`src/rtl/cs_stack_reader_pkg.sv`:
```
// Shared types for the cs_stack drain path: triangle geometry and the reader FSM encoding.
// Geometry layout matches the Point3D/Triangle3D definitions used by cs_stack.
package cs_stack_reader_pkg;

    typedef struct packed {
        logic [15:0] x;
        logic [15:0] y;
        logic [15:0] z;
    } Point3D;

    typedef struct packed {
        Point3D v0;
        Point3D v1;
        Point3D v2;
    } Triangle3D;

    typedef enum logic [1:0] {
        IDLE  = 2'd0,
        DRAIN = 2'd1,
        DONE  = 2'd2
    } ReaderState;

    localparam int TRI_W = $bits(Triangle3D);

endpackage

```
`src/rtl/cs_stack_reader_fifo.sv`:
```
// Small triangle FIFO with occupancy count, combinational head and same-edge read/write.
// The head reads as zero while empty so tri_out is clean outside of valid data.
module tri_fifo
    import cs_stack_reader_pkg::*;
#(
    parameter int DEPTH = 3,
    parameter int OCC_W = $clog2(DEPTH + 1)
) (
    input  logic             clk,
    input  logic             n_rst,
    input  logic             i_wr_en,
    input  Triangle3D        i_wr_data,
    input  logic             i_rd_en,
    output Triangle3D        o_head,
    output logic [OCC_W-1:0] o_occ
);

    localparam int PTR_W = (DEPTH > 1) ? $clog2(DEPTH) : 1;

    Triangle3D        r_mem [DEPTH];
    logic [PTR_W-1:0] r_wr_ptr;
    logic [PTR_W-1:0] r_rd_ptr;
    logic [OCC_W-1:0] r_occ;
    logic             w_do_wr;
    logic             w_do_rd;
    logic             w_full;
    logic             w_empty;

    function automatic logic [PTR_W-1:0] ptr_next(input logic [PTR_W-1:0] p);
        if (p == PTR_W'(DEPTH - 1)) begin
            return '0;
        end
        return p + 1'b1;
    endfunction

    assign w_full  = (r_occ == OCC_W'(DEPTH));
    assign w_empty = (r_occ == '0);
    assign w_do_rd = i_rd_en && !w_empty;
    // A full buffer may still accept a write when the head leaves on the same edge.
    assign w_do_wr = i_wr_en && (!w_full || w_do_rd);

    always_ff @(posedge clk) begin
        if (w_do_wr) begin
            r_mem[r_wr_ptr] <= i_wr_data;
        end
    end

    always_ff @(posedge clk or negedge n_rst) begin
        if (!n_rst) begin
            r_wr_ptr <= '0;
            r_rd_ptr <= '0;
            r_occ    <= '0;
        end else begin
            if (w_do_wr) begin
                r_wr_ptr <= ptr_next(r_wr_ptr);
            end
            if (w_do_rd) begin
                r_rd_ptr <= ptr_next(r_rd_ptr);
            end
            case ({w_do_wr, w_do_rd})
                2'b10:   r_occ <= r_occ + 1'b1;
                2'b01:   r_occ <= r_occ - 1'b1;
                default: r_occ <= r_occ;
            endcase
        end
    end

    assign o_head = w_empty ? '0 : r_mem[r_rd_ptr];
    assign o_occ  = r_occ;

endmodule

```
`src/rtl/cs_stack_reader.sv`:
```
// Drains cs_stack in LIFO order onto a valid/ready triangle stream, then pulses done.
// Pops are issued only when the buffer can absorb every triangle already in flight.
module cs_stack_reader
    import cs_stack_reader_pkg::*;
#(
    parameter int BUF_DEPTH = 3,
    parameter int CNT_W     = 16
) (
    input  logic             clk,
    input  logic             n_rst,
    input  logic             start,
    output logic             busy,
    output logic             done,
    output logic [CNT_W-1:0] tri_count,
    input  logic             stk_empty,
    output logic             stk_pop,
    input  Triangle3D        stk_tri,
    output Triangle3D        tri_out,
    output logic             tri_valid,
    input  logic             tri_ready
);

    localparam int OCC_W = $clog2(BUF_DEPTH + 1);

    ReaderState       r_state;
    ReaderState       w_state_next;
    logic             r_pop_q;
    logic [CNT_W-1:0] r_count;
    logic [OCC_W-1:0] w_occ;
    logic             w_pop;
    logic             w_handshake;
    logic             w_room;
    logic             w_drained;

    tri_fifo #(
        .DEPTH (BUF_DEPTH),
        .OCC_W (OCC_W)
    ) u_fifo (
        .clk       (clk),
        .n_rst     (n_rst),
        .i_wr_en   (r_pop_q),
        .i_wr_data (stk_tri),
        .i_rd_en   (w_handshake),
        .o_head    (tri_out),
        .o_occ     (w_occ)
    );

    assign tri_valid   = (w_occ != '0);
    assign w_handshake = tri_valid && tri_ready;
    // Room is judged against buffered plus in-flight entries, never against ready.
    assign w_room      = (32'(w_occ) + 32'(r_pop_q)) < 32'(BUF_DEPTH);
    assign w_drained   = stk_empty && !r_pop_q && (w_occ == '0);

    always_comb begin
        w_state_next = r_state;
        w_pop        = 1'b0;
        case (r_state)
            IDLE: begin
                if (start) begin
                    w_state_next = DRAIN;
                end
            end
            DRAIN: begin
                w_pop = !stk_empty && w_room;
                if (w_drained) begin
                    w_state_next = DONE;
                end
            end
            DONE: begin
                w_state_next = IDLE;
            end
            default: begin
                w_state_next = IDLE;
            end
        endcase
    end

    always_ff @(posedge clk or negedge n_rst) begin
        if (!n_rst) begin
            r_state <= IDLE;
            r_pop_q <= 1'b0;
        end else begin
            r_state <= w_state_next;
            r_pop_q <= w_pop;
        end
    end

    always_ff @(posedge clk or negedge n_rst) begin
        if (!n_rst) begin
            r_count <= '0;
        end else if (r_state == IDLE && start) begin
            r_count <= '0;
        end else if (w_handshake && (r_count != '1)) begin
            r_count <= r_count + 1'b1;
        end
    end

    assign stk_pop   = w_pop;
    assign busy      = (r_state != IDLE);
    assign done      = (r_state == DONE);
    assign tri_count = r_count;

endmodule

```
`config.mk`:
```
export PLATFORM = ihp-sg13g2
export DESIGN_NAME = cs_stack_reader
export DESIGN_NICKNAME = d
export VERILOG_FILES = /design/src/rtl/cs_stack_reader_pkg.sv /design/src/rtl/cs_stack_reader_fifo.sv /design/src/rtl/cs_stack_reader.sv
export SDC_FILE = /design/constraint.sdc
export NUM_CORES = 1
export LEC_CHECK = 0
export ABC_AREA = 1
export BUFFER_PORTS_ARGS = -buffer_cell sg13g2_buf_2
export CORE_ASPECT_RATIO = 1.1
export CORE_MARGIN = 25
export CORE_UTILIZATION = 53
export CTS_BUF_LIST = sg13g2_buf_16
export DETAILED_ROUTE_END_ITERATION = 12
export PLACE_DENSITY = 0.77
export SYNTH_ARGS = -nofsm -noshare
export SYNTH_HDL_FRONTEND = slang
export SYNTH_SLANG_ARGS = --single-unit
```
`constraint.sdc`:
```
create_clock -name clk -period 1.8 [get_ports clk]
set_input_delay 0.18 -clock clk [delete_from_list [all_inputs] [get_ports clk]]
set_output_delay 0.18 -clock clk [all_outputs]
set_load 0.02 [all_outputs]
```
`ihp-sg13g2_excerpts/config.mk`:
```
# Excerpt of ihp-sg13g2/config.mk
# The design's config.mk overrides what is set with ?=.
export DONT_USE_CELLS += \
sg13g2_lgcp_1 \
sg13g2_sighold \
sg13g2_slgcp_1 \
sg13g2_dfrbp_2
export MIN_ROUTING_LAYER    ?= Metal2
export MAX_ROUTING_LAYER    ?= Metal5
```
`ihp-sg13g2_excerpts/tech.lef`:
```
# Excerpt of ihp-sg13g2/lef/sg13g2_tech.lef
LAYER Metal2
  TYPE ROUTING ;
  DIRECTION VERTICAL ;
  PITCH 0.48 ;
  WIDTH 0.20 ;
END Metal2
LAYER Metal3
  TYPE ROUTING ;
  DIRECTION HORIZONTAL ;
  PITCH 0.42 ;
  WIDTH 0.20 ;
END Metal3
LAYER Metal4
  TYPE ROUTING ;
  DIRECTION VERTICAL ;
  PITCH 0.48 ;
  WIDTH 0.20 ;
END Metal4
LAYER Metal5
  TYPE ROUTING ;
  DIRECTION HORIZONTAL ;
  PITCH 0.42 ;
  WIDTH 0.20 ;
END Metal5
# Excerpt of ihp-sg13g2/lef/sg13g2_stdcell.lef
SITE CoreSite
  CLASS CORE ;
  SIZE 0.48 BY 3.78 ;
END CoreSite
```
`ihp-sg13g2_excerpts/setRC.tcl`:
```
# Excerpt of ihp-sg13g2/setRC.tcl
# Resistance in kohm and capacitance in pF, per um of wire. Final timing uses extracted values instead.
set_layer_rc -layer Metal2 -resistance 2.53519E-03 -capacitance 1.69121E-04
set_layer_rc -layer Metal3 -resistance 1.54329E-03 -capacitance 1.82832E-04
set_layer_rc -layer Metal4 -resistance 6.31424E-04 -capacitance 1.66454E-04
set_layer_rc -layer Metal5 -resistance 6.84051E-04 -capacitance 8.57431E-05
set_wire_rc -signal -resistance 2.07259E-03 -capacitance 1.73072E-04
set_wire_rc -clock -resistance 2.48603E-03 -capacitance 1.44812E-04
```
`ihp-sg13g2_excerpts/cells.lib`:
```
/* An excerpt, not the whole library; the values are those that the flow read. It holds, for a
   selection of cell families, the type with the most instances after synthesis of run 1. It also
   covers part of the worst setup path after layout of run 1. Delay tables are given for some arcs
   of that path, cut to the rows and columns near its slews and loads. The other tables are samples,
   cut to their first index points. Everything else is left out. */
/* ihp-sg13g2/lib/sg13g2_stdcell_typ_1p20V_25C.lib */
library (sg13g2_stdcell_typ_1p20V_25C) {
  delay_model : table_lookup;
  capacitive_load_unit (1,pf);
  leakage_power_unit : "1pW";
  time_unit : "1ns";
  voltage_unit : "1V";
  nom_temperature : 25;
  nom_voltage : 1.2;
  operating_conditions (sg13g2_stdcell_typ_1p20V_25C) {
    process : 1;
    temperature : 25;
    voltage : 1.2;
  }
  power_lut_template (POWER_7x7ds1) {
    variable_1 : input_transition_time;
    variable_2 : total_output_net_capacitance;
  }
  lu_table_template (TIMING_DELAY_7x7ds1) {
    variable_1 : input_net_transition;
    variable_2 : total_output_net_capacitance;
  }
  power_lut_template (passive_POWER_7x1ds1) {
    variable_1 : input_transition_time;
  }
  cell (sg13g2_buf_1) {
    area : 7.2576;
    cell_leakage_power : 110.317;
    pin (X) {
      direction : "output";
      function : "A";
      max_capacitance : 0.3;
    }
    pin (A) {
      direction : "input";
      capacitance : 0.00226339;
      rise_capacitance : 0.00229273;
      fall_capacitance : 0.00223405;
    }
  }
  cell (sg13g2_buf_4) {
    area : 14.5152;
    pin (X) {
      direction : "output";
      function : "A";
      max_capacitance : 1.2;
      timing () {
        related_pin : "A";
        timing_sense : positive_unate;
        timing_type : combinational;
        cell_rise (TIMING_DELAY_7x7ds1) {
          index_1 ("0.0186, 0.0966");
          index_2 ("0.001, 0.0936, 0.156");
          values ( \
            "0.0708627, 0.146472, 0.190494", \
            "0.112562, 0.189354, 0.233147" \
          );
        }
      }
    }
    pin (A) {
      direction : "input";
      capacitance : 0.00370215;
      rise_capacitance : 0.0038592;
      fall_capacitance : 0.00354511;
    }
  }
  cell (sg13g2_dfrbpq_1) {
    area : 48.9888;
    cell_leakage_power : 510.516;
    pin (Q) {
      direction : "output";
      function : "IQ";
      max_capacitance : 0.3;
    }
    pin (CLK) {
      direction : "input";
      capacitance : 0.00276968;
      rise_capacitance : 0.00296935;
      fall_capacitance : 0.00253673;
      internal_power () {
        rise_power (passive_POWER_7x1ds1) {
          index_1 ("0.0186, 0.0966");
          values ( \
            "0.0110468, 0.0106605" \
          );
        }
      }
    }
    pin (D) {
      direction : "input";
      capacitance : 0.00141962;
      rise_capacitance : 0.00140953;
      fall_capacitance : 0.00142972;
    }
    pin (RESET_B) {
      direction : "input";
      capacitance : 0.00508666;
      rise_capacitance : 0.00509659;
      fall_capacitance : 0.00507838;
    }
    ff (IQ,IQN) {
      clear : "RESET_B'";
      clocked_on : "CLK";
      next_state : "D";
    }
  }
  cell (sg13g2_dfrbpq_2) {
    area : 50.8032;
    pin (Q) {
      direction : "output";
      function : "IQ";
      max_capacitance : 0.6;
      timing () {
        related_pin : "CLK";
        timing_sense : non_unate;
        timing_type : rising_edge;
        cell_rise (TIMING_DELAY_7x7ds1) {
          index_1 ("0.0186, 0.0966");
          index_2 ("0.001, 0.0468");
          values ( \
            "0.167479, 0.239245", \
            "0.205028, 0.276785" \
          );
        }
      }
    }
    pin (CLK) {
      direction : "input";
      capacitance : 0.00277906;
      rise_capacitance : 0.00297907;
      fall_capacitance : 0.00254571;
    }
    pin (D) {
      direction : "input";
      capacitance : 0.00142328;
      rise_capacitance : 0.00141333;
      fall_capacitance : 0.00143324;
    }
    pin (RESET_B) {
      direction : "input";
      capacitance : 0.00513072;
      rise_capacitance : 0.00514108;
      fall_capacitance : 0.00512209;
    }
    ff (IQ,IQN) {
      clear : "RESET_B'";
      clocked_on : "CLK";
      next_state : "D";
    }
  }
  cell (sg13g2_inv_1) {
    area : 5.4432;
    cell_leakage_power : 63.0032;
    pin (Y) {
      direction : "output";
      function : "!(A)";
      max_capacitance : 0.3;
    }
    pin (A) {
      direction : "input";
      capacitance : 0.00286745;
      rise_capacitance : 0.0029192;
      fall_capacitance : 0.00281571;
    }
  }
  cell (sg13g2_nand2_1) {
    area : 7.2576;
    cell_leakage_power : 81.2456;
    pin (Y) {
      direction : "output";
      function : "!(A*B)";
      max_capacitance : 0.3;
    }
    pin (A) {
      direction : "input";
      capacitance : 0.00288593;
      rise_capacitance : 0.00292764;
      fall_capacitance : 0.00284422;
    }
    pin (B) {
      direction : "input";
      capacitance : 0.00297812;
      rise_capacitance : 0.00309603;
      fall_capacitance : 0.0028602;
    }
  }
  cell (sg13g2_nand2_2) {
    area : 10.8864;
    pin (Y) {
      direction : "output";
      function : "!(A*B)";
      max_capacitance : 0.6;
      timing () {
        related_pin : "B";
        timing_sense : negative_unate;
        timing_type : combinational;
        cell_fall (TIMING_DELAY_7x7ds1) {
          index_1 ("0.0186, 0.0966, 0.174");
          index_2 ("0.001, 0.0468");
          values ( \
            "0.0335398, 0.133185", \
            "0.0573555, 0.170153", \
            "0.0707263, 0.201703" \
          );
        }
      }
    }
    pin (A) {
      direction : "input";
      capacitance : 0.00559162;
      rise_capacitance : 0.00568422;
      fall_capacitance : 0.00549903;
    }
    pin (B) {
      direction : "input";
      capacitance : 0.00571313;
      rise_capacitance : 0.00595231;
      fall_capacitance : 0.00547395;
    }
  }
  cell (sg13g2_nor3_2) {
    area : 16.3296;
    pin (Y) {
      direction : "output";
      function : "!(A+B+C)";
      max_capacitance : 0.6;
      timing () {
        related_pin : "B";
        timing_sense : negative_unate;
        timing_type : combinational;
        cell_rise (TIMING_DELAY_7x7ds1) {
          index_1 ("0.0186, 0.0966, 0.174");
          index_2 ("0.001, 0.0468, 0.078");
          values ( \
            "0.0646975, 0.269395, 0.406645", \
            "0.0892436, 0.298488, 0.43628", \
            "0.103805, 0.324675, 0.46273" \
          );
        }
      }
    }
    pin (A) {
      direction : "input";
      capacitance : 0.00575969;
      rise_capacitance : 0.00569391;
      fall_capacitance : 0.00582547;
    }
    pin (B) {
      direction : "input";
      capacitance : 0.0057518;
      rise_capacitance : 0.00575015;
      fall_capacitance : 0.00575344;
    }
    pin (C) {
      direction : "input";
      capacitance : 0.00557185;
      rise_capacitance : 0.00574315;
      fall_capacitance : 0.00540054;
    }
  }
  cell (sg13g2_o21ai_1) {
    area : 9.072;
    cell_leakage_power : 126.64;
    pin (Y) {
      direction : "output";
      function : "!((A1+A2)*B1)";
      max_capacitance : 0.3;
      internal_power () {
        related_pin : "B1";
        rise_power (POWER_7x7ds1) {
          index_1 ("0.0186, 0.0966, 0.174");
          index_2 ("0.001, 0.0234, 0.039");
          values ( \
            "0.00172614, 0.00224959, 0.00224182", \
            "0.00156982, 0.00200902, 0.00204874", \
            "0.00172095, 0.00186158, 0.00200056" \
          );
        }
      }
    }
    pin (A1) {
      direction : "input";
      capacitance : 0.00337155;
      rise_capacitance : 0.00346418;
      fall_capacitance : 0.00327892;
    }
    pin (A2) {
      direction : "input";
      capacitance : 0.0033406;
      rise_capacitance : 0.00352754;
      fall_capacitance : 0.00315366;
    }
    pin (B1) {
      direction : "input";
      capacitance : 0.00320963;
      rise_capacitance : 0.00329962;
      fall_capacitance : 0.00311964;
    }
  }
}
```
**Word-level counts from Yosys, hierarchy flattened**

Memory sizes are Yosys's and may differ from the RTL's.
Index checks and enable logic that the tools add are counted.

- Logic and storage cells: 62
- Flip-flop bits (word level): 25
- Input port bits: 149
- Output and inout port bits: 164
- Memories: 1
- RAM bits: 432

Memory list:

| memory | depth | bits a word | rd ports | clocked after memory_dff | wr ports | line | source |
|---|---|---|---|---|---|---|---|
| u_fifo.r_mem | 3 | 144 | 1 | 0 | 1 | cs_stack_reader_fifo.sv:20 | `Triangle3D r_mem [DEPTH];` |

- $lt $le $gt $ge: 1
- Reductions and logical operators: 20
- Add/sub/neg operators: 6
- Equal/unequal tests: 10
- Muxes and demuxes: 18

Operators with widths:

| operator | number |
|---|---|
| 144-bit two-way mux | 1 |
| 16-bit two-way mux | 2 |
| 16-bit by 1-bit adder with 16-bit output, second input constant | 1 |
| 16-bit inequality test, second input constant | 1 |
| 2-bit two-way mux | 6 |
| 2-bit equality test, second input constant | 5 |
| 1-bit logical AND | 8 |
| 2-bit case mux with 2 select lines | 2 |
| 2-bit nonzero test | 4 |
| 1-bit two-way mux | 7 |
| 2-bit by 1-bit adder with 2-bit output, second input constant | 3 |
| 2-bit by 1-bit equality test with 1-bit output, second input constant | 2 |
| 1-bit zero test | 4 |
| 2-bit zero test | 2 |
| 2-bit inequality test, second input constant | 2 |
| 2-bit by 1-bit adder with 3-bit output | 1 |
| 3-bit by 2-bit less-than comparator with 1-bit output, second input constant | 1 |
| 2-bit AND reduction | 1 |
| 2-bit by 1-bit subtractor with 2-bit output, second input constant | 1 |
| 1-bit logical OR | 1 |

**Logic depth before layout (Yosys ltp)**

Gate-level depths: netlist of run 1.

- Word-level depth: 7
- Depth in mapped cells: 15
- Mapped depth without buffers: 11

**Modules after synthesis**

A second synthesis of run 1 with hierarchy kept.

- Cells, all modules: 2211
- Area total of the unflattened synthesis: 38488.8 um^2

Modules (own cells, without submodules):

| module | instances | seq. area each (um^2) | cells an instance | area each (um^2) |
|---|---|---|---|---|
| tri_fifo | 1 | 21457.1 | 2078 | 36552.9 |
| cs_stack_reader | 1 | 930.8 | 133 | 1936.0 |

**Least setup slack after synthesis of run 1**

OpenSTA, ideal clock, no wires.

- Path kind: register -> register
- Start point: reg r_count[0], in the netlist tri_count[0]
- End point: reg r_count[10], in the netlist tri_count[10]
- Cell stages (with the launch flop): 16
- Data arrival time: 1.603 ns
- Path slack: 0.079 ns
- Buffers on the path: 4
- Library setup time: 0.118 ns
- Period minus slack after synthesis: 1.721 ns
- Required time: 1.682 ns
- Cell sequence: dfrbpq_1 -> buf_8 -> nand2_2 -> nor3_2 -> nand4_1 -> nor3_2 -> nand4_1 -> nor3_2 -> nand3_1 -> buf_4 -> nand2_2 -> buf_8 -> nand2_2 -> buf_8 -> nand2_2 -> nand2_2

- Word-level cells in the longest chain between the ends: 3
- Elaborated cells on any way between the ends: 6
- Those cells by class: 1 x add/sub; 1 x eq/ne; 2 x mux; 2 x reduce/logical

RTL lines:

| what | line | source |
|---|---|---|
| start, declared | cs_stack_reader.sv:28 | `logic [CNT_W-1:0] r_count;` |
| start signal, assigned | cs_stack_reader.sv:94 | `r_count <= r_count + 1'b1;` |
| 16-bit by 1-bit adder with 16-bit output / 16-bit inequality test (equally long branches) | cs_stack_reader.sv:94, cs_stack_reader.sv:93 |  |
| 16-bit two-way mux / 1-bit logical AND (equally long branches) | cs_stack_reader.sv:93 | `end else if (w_handshake && (r_count != '1)) begin` |
| 16-bit two-way mux / 2-bit nonzero test (equally long branches) | -- |  |

Several ways; a longest one is shown, not always the timed one. The select of a mux whose other input is x is not followed.
A chain may end at the register's enable or synchronous reset.

**Final worst setup path of run 1**

- Start point: reg r_count[0], in the netlist tri_count[0]
- End point: reg r_count[11], in the netlist tri_count[11]

Same word-level chain as after synthesis.

**Cells and area after synthesis of run 1, for the excerpt's cell types**

Cells by type:

| cell type | number | area (um^2) |
|---|---|---|
| nand2_1 | 511 | 3708.6 |
| dfrbpq_1 | 457 | 22387.9 |
| o21ai_1 | 437 | 3964.5 |
| inv_1 | 172 | 936.2 |
| buf_1 | 170 | 1233.8 |
| nand2_2 | 21 | 228.6 |
| nor3_2 | 3 | 49.0 |
| buf_4 | 1 | 14.5 |
| types not in the excerpt (15) | 446 | 4531.8 |
| total | 2218 | 37054.9 |

**Cell delays on the worst setup path of the routed design of run 1**

With extracted wires. A load is pins plus wire; the timer also models wire resistance, so a delay can differ from the table's value at that load.

- Path kind: register -> register
- Clock arrival at the launching flip-flop: 0.3106 ns

Arcs:

| cell type | timing arc | transitions | wire delay to the input (ns) | slew at the input (ns) | load capacitance (pF) | cell delay (ns) | arrival at the output (ns) |
|---|---|---|---|---|---|---|---|
| dfrbpq_2 | CLK to Q | rise to rise | 0.0000 | 0.0243 | 0.0272 | 0.2111 | 0.5217 |
| nand2_2 | B to Y | rise to fall | 0.0003 | 0.0665 | 0.0172 | 0.0862 | 0.6082 |
| nor3_2 | B to Y | fall to rise | 0.0002 | 0.0660 | 0.0090 | 0.1156 | 0.7240 |
| nand4_1 | A to Y | rise to fall | 0.0001 | 0.0940 | 0.0111 | 0.1659 | 0.8900 |
| nor3_2 | B to Y | fall to rise | 0.0002 | 0.1570 | 0.0148 | 0.1661 | 1.0563 |
| nand4_1 | A to Y | rise to fall | 0.0001 | 0.1342 | 0.0120 | 0.1868 | 1.2432 |
| nor3_2 | A to Y | fall to rise | 0.0002 | 0.1714 | 0.0092 | 0.1473 | 1.3906 |
| nand3_1 | C to Y | rise to fall | 0.0001 | 0.0995 | 0.0118 | 0.1518 | 1.5425 |
| nand2_2 | A to Y | fall to rise | 0.0002 | 0.1235 | 0.0214 | 0.0860 | 1.6287 |
| buf_4 | A to X | rise to rise | 0.0002 | 0.0699 | 0.0408 | 0.1310 | 1.7600 |
| nand3_1 | A to Y | rise to fall | 0.0002 | 0.0566 | 0.0102 | 0.1144 | 1.8746 |
| nand2_2 | B to Y | fall to rise | 0.0002 | 0.1158 | 0.0032 | 0.0561 | 1.9309 |

- Data arrival time: 1.9309 ns
- Required time: 1.9918 ns
- Path slack: 0.0609 ns

==> results of run 1 <==
worst min path at each step:
| stage | startpoint | end | cells after the start |
|---|---|---|---|
| floorplan | tri_ready | u_fifo.o_occ[1] | 1 |
| global placement | u_fifo.r_mem[0][71] | u_fifo.r_mem[0][71] | 2 |
| detailed placement | u_fifo.r_mem[0][71] | u_fifo.r_mem[0][71] | 2 |
| CTS | n_rst | tri_count[11] | 1 |
| global route | n_rst | tri_count[14] | 1 |
| finish | n_rst | tri_count[12] | 1 |
power breakdown:
| group | total, mW | internal [mW] | switching (mW) |
|---|---|---|---|
| sequential | 21.5 | 20.0 | 1.55 |
| combinational | 11.5 | 4.26 | 7.24 |
| clock | 9.73 | 6.61 | 3.12 |
synth_stat cells, types with 3 or more instances:
cell      number
nor3_1        11
nor3_2         3
nand3_1       21
nand2_1      511
and2_1        83
buf_1        170
o21ai_1      437
xnor2_1        4
a22oi_1       63
inv_1        172
dfrbpq_1     457
buf_8          4
nand2_2       21
nor2_1       101
a21oi_1       64
a221oi_1      82
nand4_1        8
layer usage:
metal   vias up  track usage [%]  routed length (um)  share of wire [%]
Metal1     9259                -                   -                  -
Metal4        8           0.0644                2540                3.1
Metal3      424             15.7               34000                 42
Metal5        -                0                  30              0.037
Metal2     8311             27.0               44200                 55
kinds of logic (layout without fill, tap and decap cells):
kind of cell	count (synthesis)	in the layout	synth area share [%]
xor+xnor	5	5	0.196
flops	457	457	60.4
mux	1	1	0.0490
simple gates	761	761	15.8
compound gates	646	646	17.3
other cells	1	432	0.0196
buf+inv	347	883	6.15
area by class of cell:
class                      count  area [um^2]  share of cell area (%)
clock buffer                  82         3720                    7.75
clock inverter                 1         5.44                  0.0113
inverter                     172          936                    1.95
multi-input combinational   1413        12400                    25.8
sequential                   457        22400                    46.7
tie                          432         3140                    6.54
timing repair buffer         628         5390                    11.2
per-stage QoR:
| step | setup WS, ns | std cells | setup TNS (ns) | hold slack [ns] | area, um^2 |
|---|---|---|---|---|---|
| after floorplan | 0.0787 | 2649 | 0 | 0.254 | 40200 |
| after global placement | 0.158 | 3090 | 0 | 0.276 | 44000 |
| after detailed placement | 0.00268 | 3092 | 0 | 0.280 | 44100 |
| after CTS | 0.000463 | 3178 | 0 | 0.0295 | 47800 |
| after global routing | -0.0389 | 3185 | -0.229 | 0.0416 | 48000 |
| final | 0.0609 | 3185 | 0 | 0.0809 | 48000 |
sequential cells by signal, summed over array words and instances, names as in the netlist:
| register | cells |
|---|---|
| u_fifo.r_wr_ptr | 2 |
| tri_count | 16 |
| r_pop_q | 1 |
| u_fifo.r_mem | 432 |
| r_state | 2 |
| u_fifo.r_rd_ptr | 2 |
| u_fifo.o_occ | 2 |
timing repair:
action	CTS	global route
setup endpoints to repair	38	96
hold buffers	2	0
gates resized for setup	13	28
pin swaps	0	5
hold endpoints to repair	2	0
gates cloned	0	0
setup buffers	1	7
==> impl_metrics.yaml, run 1 <==
run:
  cap_violations: 0
route:
  drc_errors: 0
  viasPerCell: 5.65
  first_iter_violations: 1020
  ant_nets: 0
  firstDrtPassIters: 5
  vias: 18000
  wire_per_inst_um: 25.4
  drt-total-wl_mm: 80.7
placed_design:
  gp_congestion: 0.545
  io_buffer_count: 312
  dpl.hpwl_mm: 62.8
worst_setup_path:
  path_class: "flop to flop"
  r2r_slack_ns: 0.06
  cp-start-kind: "flop"
  cpPeakStageDelay_ns: 0.21
  endpoint: "tri_count[11]"
  end_kind: "flop"
  r2r_end: "tri_count[11]"
  arrival_ns: 1.93
  crit_fanout: 8
  crit_path_top_delay_cell: "dfrbpq_2"
  crit_start: "tri_count[0]"
  critPathBufInv: 1
  critPathTopFamily: "simple AND/OR/NAND/NOR gates"
  crit_path_cell_trace: "nand2_2, nor3_2, nand4_1, nor3_2, nand4_1, nor3_2, nand3_1, nand2_2, buf_4, nand3_1, nand2_2"
  cp.depth: 11
  r2r-start: "tri_count[0]"
  worst_ep_required_time_ns: 1.99
  r2r_cells: 11
sta:
  fin_skew_ns: 0.00904
  setup_viol: 0
  worst_pin_slew_ns: 0.271
  period_needed_ns: 1.74
  timing.final.hold_violations: 0
  finalCritPeriodShare_pct: 96.6
  fmax_ghz: 0.575
  max_slew_margin_pct: 89.2
  drv_fanout: 1
  slew_violations: 0
synth:
  seq_area_frac_synth_pct: 60.4
  ys.flop_type: "dfrbpq_1"
  yosys.area.top_type: "dfrbpq_1"
  netlist_instances: 2218
  ys_types: 23
  synth_area_leaders: "dfrbpq_1 (60%), o21ai_1 (11%), nand2_1 (10%), buf_1 (3.3%), a221oi_1 (3.2%)"
  synth_top_area_share_pct: 60.4
  avgSynthCellArea_um2: 16.7
  yosys_warnings: 1
  netlist_area_um2: 37100
  ys_ff_latch: 457
floorplan:
  initial_core_util_pct: 54.1
  die_w_um: 302
  nWellTaps: 0
  die_y_um: 327
  dieArea_um2: 98900
  rows: 72
  io_pins: 313
  core_area_um2: 68500
clocking:
  cts_tree: "built"
  cts_root_buf: "buf_16"
  cts_sinks: 457
  clk_latency_ns: 0.31
  cts_buffers: 75
  clock_path_buffers: 3
  cts.htree.levels: 4
  cts.clk_slew.worst_paths_ns: 0.02
final_layout:
  drive_above_1_share_pct: 15.3
  diodes: 0
  nFillCells: 3080
  layout_common_cells: "nand2_1 (511), dfrbpq_1 (454), o21ai_1 (437)"
  post-route-util_pct: 70.1
  syn_to_final_growth_pct: 29.4
  layout_commonest_cell: "nand2_1"
  final_nets: 3328
outcome:
  failed_checks: "fanout limit"
  status: "finished, violations left"
global_routing:
  grt_pass1_vias: 18100
  grt.overflow.total: 0
  track_usage_pct: 10.4
  grt_max_degree: 17
  antenna_found_initial: 0
  grt_pass1_wl_mm: 124
worst_hold_path:
  min_path_type: "input port to async pin"
pwr:
  ir_worst_vdd_v: 0.0369
  leakage_nw: 1620
  p_per_area_nw_per_um2: 891
  power.total_mw: 42.7
(Power assumes the default switching activity.)
==> inputs of run 2 (changes only) <==
--- a/config.mk
+++ b/config.mk
@@ -13,6 +13,7 @@
 export CTS_BUF_LIST = sg13g2_buf_16
 export DETAILED_ROUTE_END_ITERATION = 12
 export PLACE_DENSITY = 0.77
+export REMOVE_ABC_BUFFERS = 1
 export SYNTH_ARGS = -nofsm -noshare
 export SYNTH_HDL_FRONTEND = slang
 export SYNTH_SLANG_ARGS = --single-unit
==> constraint.sdc (replaced) <==
create_clock -name clk -period 1.85 [get_ports clk]
set_input_delay 0.185 -clock clk [delete_from_list [all_inputs] [get_ports clk]]
set_output_delay 0.185 -clock clk [all_outputs]
set_load 0.02 [all_outputs]
==> impl_metrics.yaml, run 2 (same netlist as run 1, synthesis figures left out) <==
sta:
  fin_skew_ns: 0.00670
  drv_fanout: 1
  max_slew_margin_pct: 88.0
  period_needed_ns: 1.76
  slew_violations: 0
  worst_slack_ns: 0.0866
  timing.final.hold_violations: 0
  fmax_ghz: 0.567
  setup_viol: 0
  rsz0062_at_grt: "true"
  worst_pin_slew_ns: 0.302
  finalCritPeriodShare_pct: 95.3
worst_setup_path:
  crit_top_cell: "nand2_2"
  cp-start-kind: "flop"
  worst_ep_required_time_ns: 2.04
  end_kind: "flop"
  crit_fanout: 5
  arrival_ns: 1.96
  crit_path_top_delay_cell: "dfrbpq_1"
  crit_path_cell_trace: "nand2_2, nor3_2, nand4_1, buf_2, nor3_2, nand4_1, nor3_2, nand3_1, nand2_2, nand2_2, buf_4, nand2_2, nand2_2"
  cpPeakStageDelay_ns: 0.23
  path_class: "flop to flop"
global_routing:
  grt.overflow.total: 0
  grt_max_degree: 17
  antenna_found_initial: 0
  track_usage_pct: 10.5
  grt_pass1_vias: 18200
  grt_pass1_wl_mm: 125
placed_design:
  pre_cts_ws_ns: 0.00144
  place_area_um2: 43900
  gp_congestion: 0.545
  io_buffer_count: 312
  dpl.hpwl_mm: 63.2
final_layout:
  layout_common_cells: "nand2_1 (511), dfrbpq_1 (456), o21ai_1 (437)"
  largest_register_ffs: 432
  final_nets: 3298
  drive_above_1_share_pct: 15.7
  nFillCells: 3205
  top_register: "u_fifo.r_mem"
  layout_commonest_cell: "nand2_1"
  diodes: 0
  syn_to_final_growth_pct: 28.9
  fin_area_um2: 47800
clocking:
  cts.htree.levels: 4
  cts_tree: "built"
  clock_path_buffers: 3
  cts.clk_slew.worst_paths_ns: 0.02
  cts_buffers: 75
  clk_latency_ns: 0.31
  cts_root_buf: "buf_16"
  cts_sinks: 457
outcome:
  failed_checks: "fanout limit"
  status: "finished, violations left"
route:
  drc_errors: 0
  dr_wl_metal3_mm: 34.9
  firstDrtPassIters: 4
  first_iter_violations: 995
  wl_metal2_mm: 44.0
  viasPerCell: 5.61
  metal4_length_mm: 2.13
  vias: 17700
  ant_nets: 0
  wire_per_inst_um: 25.7
  drt-total-wl_mm: 81.0
floorplan:
  die_w_um: 302
  core_area_um2: 68500
  die_y_um: 327
  initial_core_util_pct: 54.1
  rows: 72
  nWellTaps: 0
  dieArea_um2: 98900
  io_pins: 313
pwr:
  pwr-share-comb_pct: 27.0
  switching_share_pct: 27.8
  p_switching_mw: 11.6
  leakage_nw: 1610
  p_clk_share_pct: 22.7
  power.internal_mw: 30.0
  p_per_area_nw_per_um2: 870
  ir_worst_vdd_v: 0.0161
  seq_power_share_pct: 50.3
run:
  cap_violations: 0
worst_hold_path:
  min_path_type: "input port to flop"
-- run 2: cell types whose count changed in the layout (fill, tap and decap cells not counted), sizes merged --
cell         before  now
buf             708  679
dlygate4sd3       2    1
-- run 2: stage by stage --
step	TNS [ns]	hold slack, ns	power (mW)	std cells	utilization [%]
CTS	0	0.0173	41.6	3153	69.7
global route	-0.0381	0.0299	43.6	3155	69.8
detailed placement	0	0.280	32.1	3068	64.2
global placement	0	0.276	31.6	3068	64.2
floorplan	-2556.47	0.259	27.4	2474	-
finish	0	0.0598	41.6	3155	69.8
-- run 2: worst paths after layout --
path	cells after the start	from	slack [ns]	to
max	13	tri_count[1]	0.09	tri_count[10]
min	2	stk_empty	0.06	r_pop_q
max reg2reg	13	tri_count[1]	0.09	tri_count[10]
min reg2reg	2	u_fifo.r_mem[0][105]	0.28	u_fifo.r_mem[0][105]
max in group asynchronous	2	n_rst	1.45	u_fifo.r_rd_ptr[1]
min in group asynchronous	1	n_rst	0.09	tri_count[7]
-- run 2: area by class of cell --
class | count | area [um^2] | area share (%)
timing repair buffer | 598 | 5200 | 10.9
sequential | 457 | 22400 | 46.9
clock buffer | 82 | 3720 | 7.78
clock inverter | 1 | 5.44 | 0.0114
tie | 432 | 3140 | 6.56
multi-input combinational | 1413 | 12400 | 25.9
inverter | 172 | 936 | 1.96
-- run 2: power by group through the flow --
stage | registers (mW) | logic [mW] | clock network [mW]
floorplan | 20.8 | 6.64 | 0
global placement | 20.8 | 10.8 | 0
detailed placement | 21.0 | 11.1 | 0
CTS | 20.9 | 11.2 | 9.48
global route | 21.2 | 12.6 | 9.84
finish | 20.9 | 11.2 | 9.45
-- run 2: worst max-delay path: cells and delay by family (launching register included) --
kind | cells | cell delay, ns
AND/OR/NAND/NOR | 11 | 1.14
buffers and inverters | 2 | 0.25
flip-flops | 1 | 0.23
-- run 2: repair_timing --
action,4_1_cts,5_1_grt
setup endpoints to repair,23,73
setup buffers,1,2
resized for setup,8,28
hold buffers,1,0
hold endpoints to repair,1,0
pin swaps,1,1
-- run 2: per-layer routing --
layer | share of wire, % | GRT usage, %
Metal5 | 0.0012 | 0
Metal2 | 54 | 26.8
Metal4 | 2.6 | 0.0172
Metal3 | 43 | 16.3
==> inputs of run 3 (changes only) <==
--- a/config.mk
+++ b/config.mk
@@ -13,6 +13,7 @@
 export CTS_BUF_LIST = sg13g2_buf_16
 export DETAILED_ROUTE_END_ITERATION = 12
 export PLACE_DENSITY = 0.77
+export RECOVER_POWER = 100
 export REMOVE_ABC_BUFFERS = 1
 export SYNTH_ARGS = -nofsm -noshare
 export SYNTH_HDL_FRONTEND = slang
==> impl_metrics.yaml, run 3 (same netlist as run 1, synthesis figures left out) <==
clocking:
  cts.clk_slew.worst_paths_ns: 0.02
  clk_latency_ns: 0.31
  clock_path_buffers: 3
  cts_root_buf: "buf_16"
  cts.htree.levels: 4
  cts_buffers: 75
  cts_sinks: 457
  cts_tree: "built"
worst_setup_path:
  r2r-start: "tri_count[1]"
  end_kind: "flop"
  arrival_ns: 1.96
  path_class: "flop to flop"
  crit_start: "tri_count[1]"
  cp-start-kind: "flop"
  worst_ep_required_time_ns: 2.04
  r2r_slack_ns: 0.09
  crit_fanout: 5
  r2r_end: "tri_count[10]"
  r2r_cells: 13
  endpoint: "tri_count[10]"
global_routing:
  grt_max_degree: 17
  grt_pass1_vias: 18200
  grt.overflow.total: 0
  antenna_found_initial: 0
  track_usage_pct: 10.5
  grt_pass1_wl_mm: 125
floorplan:
  dieArea_um2: 98900
  die_y_um: 327
  core_area_um2: 68500
  initial_core_util_pct: 54.1
  io_pins: 313
  nWellTaps: 0
  die_w_um: 302
  rows: 72
final_layout:
  seqCellArea_um2: 22400
  drive_above_1_share_pct: 14.4
  syn_to_final_growth_pct: 28.6
  largest_register_ffs: 432
  layout_common_cells: "nand2_1 (511), dfrbpq_1 (456), o21ai_1 (437)"
  diodes: 0
  layout_commonest_cell: "nand2_1"
  top_register: "u_fifo.r_mem"
  instances_no_fill: 3155
  fin_area_um2: 47700
  final_nets: 3298
  nFillCells: 3233
  multi_input_area_um2: 12400
sta:
  timing.final.hold_violations: 0
  max_slew_margin_pct: 87.9
  setup_viol: 0
  drv_fanout: 1
  period_needed_ns: 1.76
  finalCritPeriodShare_pct: 95.3
  fmax_ghz: 0.567
  worst_pin_slew_ns: 0.303
  slew_violations: 0
  fin_skew_ns: 0.00628
  rsz0062_at_grt: "true"
  holdWs_ns: 0.0597
  worst_slack_ns: 0.0866
  tns_ns: 0
route:
  wire_per_inst_um: 25.7
  first_iter_violations: 1022
  ant_nets: 0
  firstDrtPassIters: 5
  viasPerCell: 5.63
  vias: 17800
  drc_errors: 0
  drt-total-wl_mm: 81.1
pwr:
  leakage_nw: 1610
  ir_worst_vdd_v: 0.0161
  p_per_area_nw_per_um2: 871
placed_design:
  io_buffer_count: 312
  pre_cts_ws_ns: 0.00144
  gp_congestion: 0.545
  place_area_um2: 43900
  dpl.hpwl_mm: 63.2
  post-place-cells: 3068
worst_hold_path:
  min_from: "stk_empty"
  min_path_type: "input port to flop"
outcome:
  failed_checks: "fanout limit"
  status: "finished, violations left"
run:
  cap_violations: 0
==> run 3: changes by cell type in the layout (fill, tap and decap cells not counted) <==
cell,before,now
buf_1,211,253
buf_2,371,333
buf_4,7,5
buf_8,8,6
==> run 3: critical path: stages (launching register included) <==
cell      delay, ns
dfrbpq_1       0.23
nand2_2        0.10
nor3_2         0.12
nand4_1        0.12
buf_2          0.12
nor3_2         0.13
nand4_1        0.17
nor3_2         0.12
nand3_1        0.13
nand2_2        0.07
nand2_2        0.11
buf_4          0.13
nand2_2        0.04
nand2_2        0.04
==> run 3: stage by stage <==
stage | total power [mW] | utilization (%)
floorplan | 27.4 | -
global placement | 31.6 | 64.2
detailed placement | 32.1 | 64.2
CTS | 41.6 | 69.7
global route | 43.5 | 69.6
finish | 41.5 | 69.6
==> run 3: repair_timing <==
item,4_1_cts,5_1_grt
hold endpoints to repair,1,0
pin swaps,1,1
setup endpoints to repair,23,73
gates resized for setup,8,28
setup buffers,1,2
hold buffers,1,0
==> run 3: cell type report <==
cell class	count	area share, %
Clock buffer	82	7.80
Clock inverter	1	0.0114
Inverter	172	1.96
Multi-Input combinational cell	1413	26.0
Sequential cell	457	47.0
Tie cell	432	6.58
Timing Repair Buffer	598	10.7
==> run 3: worst min path at each step <==
stage                           to  slack [ns]  depth (start not counted)
5_1_grt                    r_pop_q        0.03                          2
3_3_place_gp   u_fifo.r_mem[0][10]        0.28                          2
2_1_floorplan      u_fifo.o_occ[1]        0.26                          1
4_1_cts                    r_pop_q        0.02                          2
3_5_place_dp   u_fifo.r_mem[0][94]        0.28                          2
6_report                   r_pop_q        0.06                          2
==> run 3: power breakdown <==
part           switching, mW  total [mW]  internal [mW]
Combinational           7.03        11.1           4.10
Clock                   3.01        9.45           6.43
Sequential              1.49        20.9           19.4
Total                   11.5        41.5           29.9
==> run 3: layer usage <==
metal | wire, um | vias up | global-route usage (%)
Metal1 | - | 9204 | -
Metal2 | 43900 | 8126 | 26.8
Metal3 | 34800 | 423 | 16.3
Metal4 | 2310 | 6 | 0.0172
Metal5 | 56 | - | 0
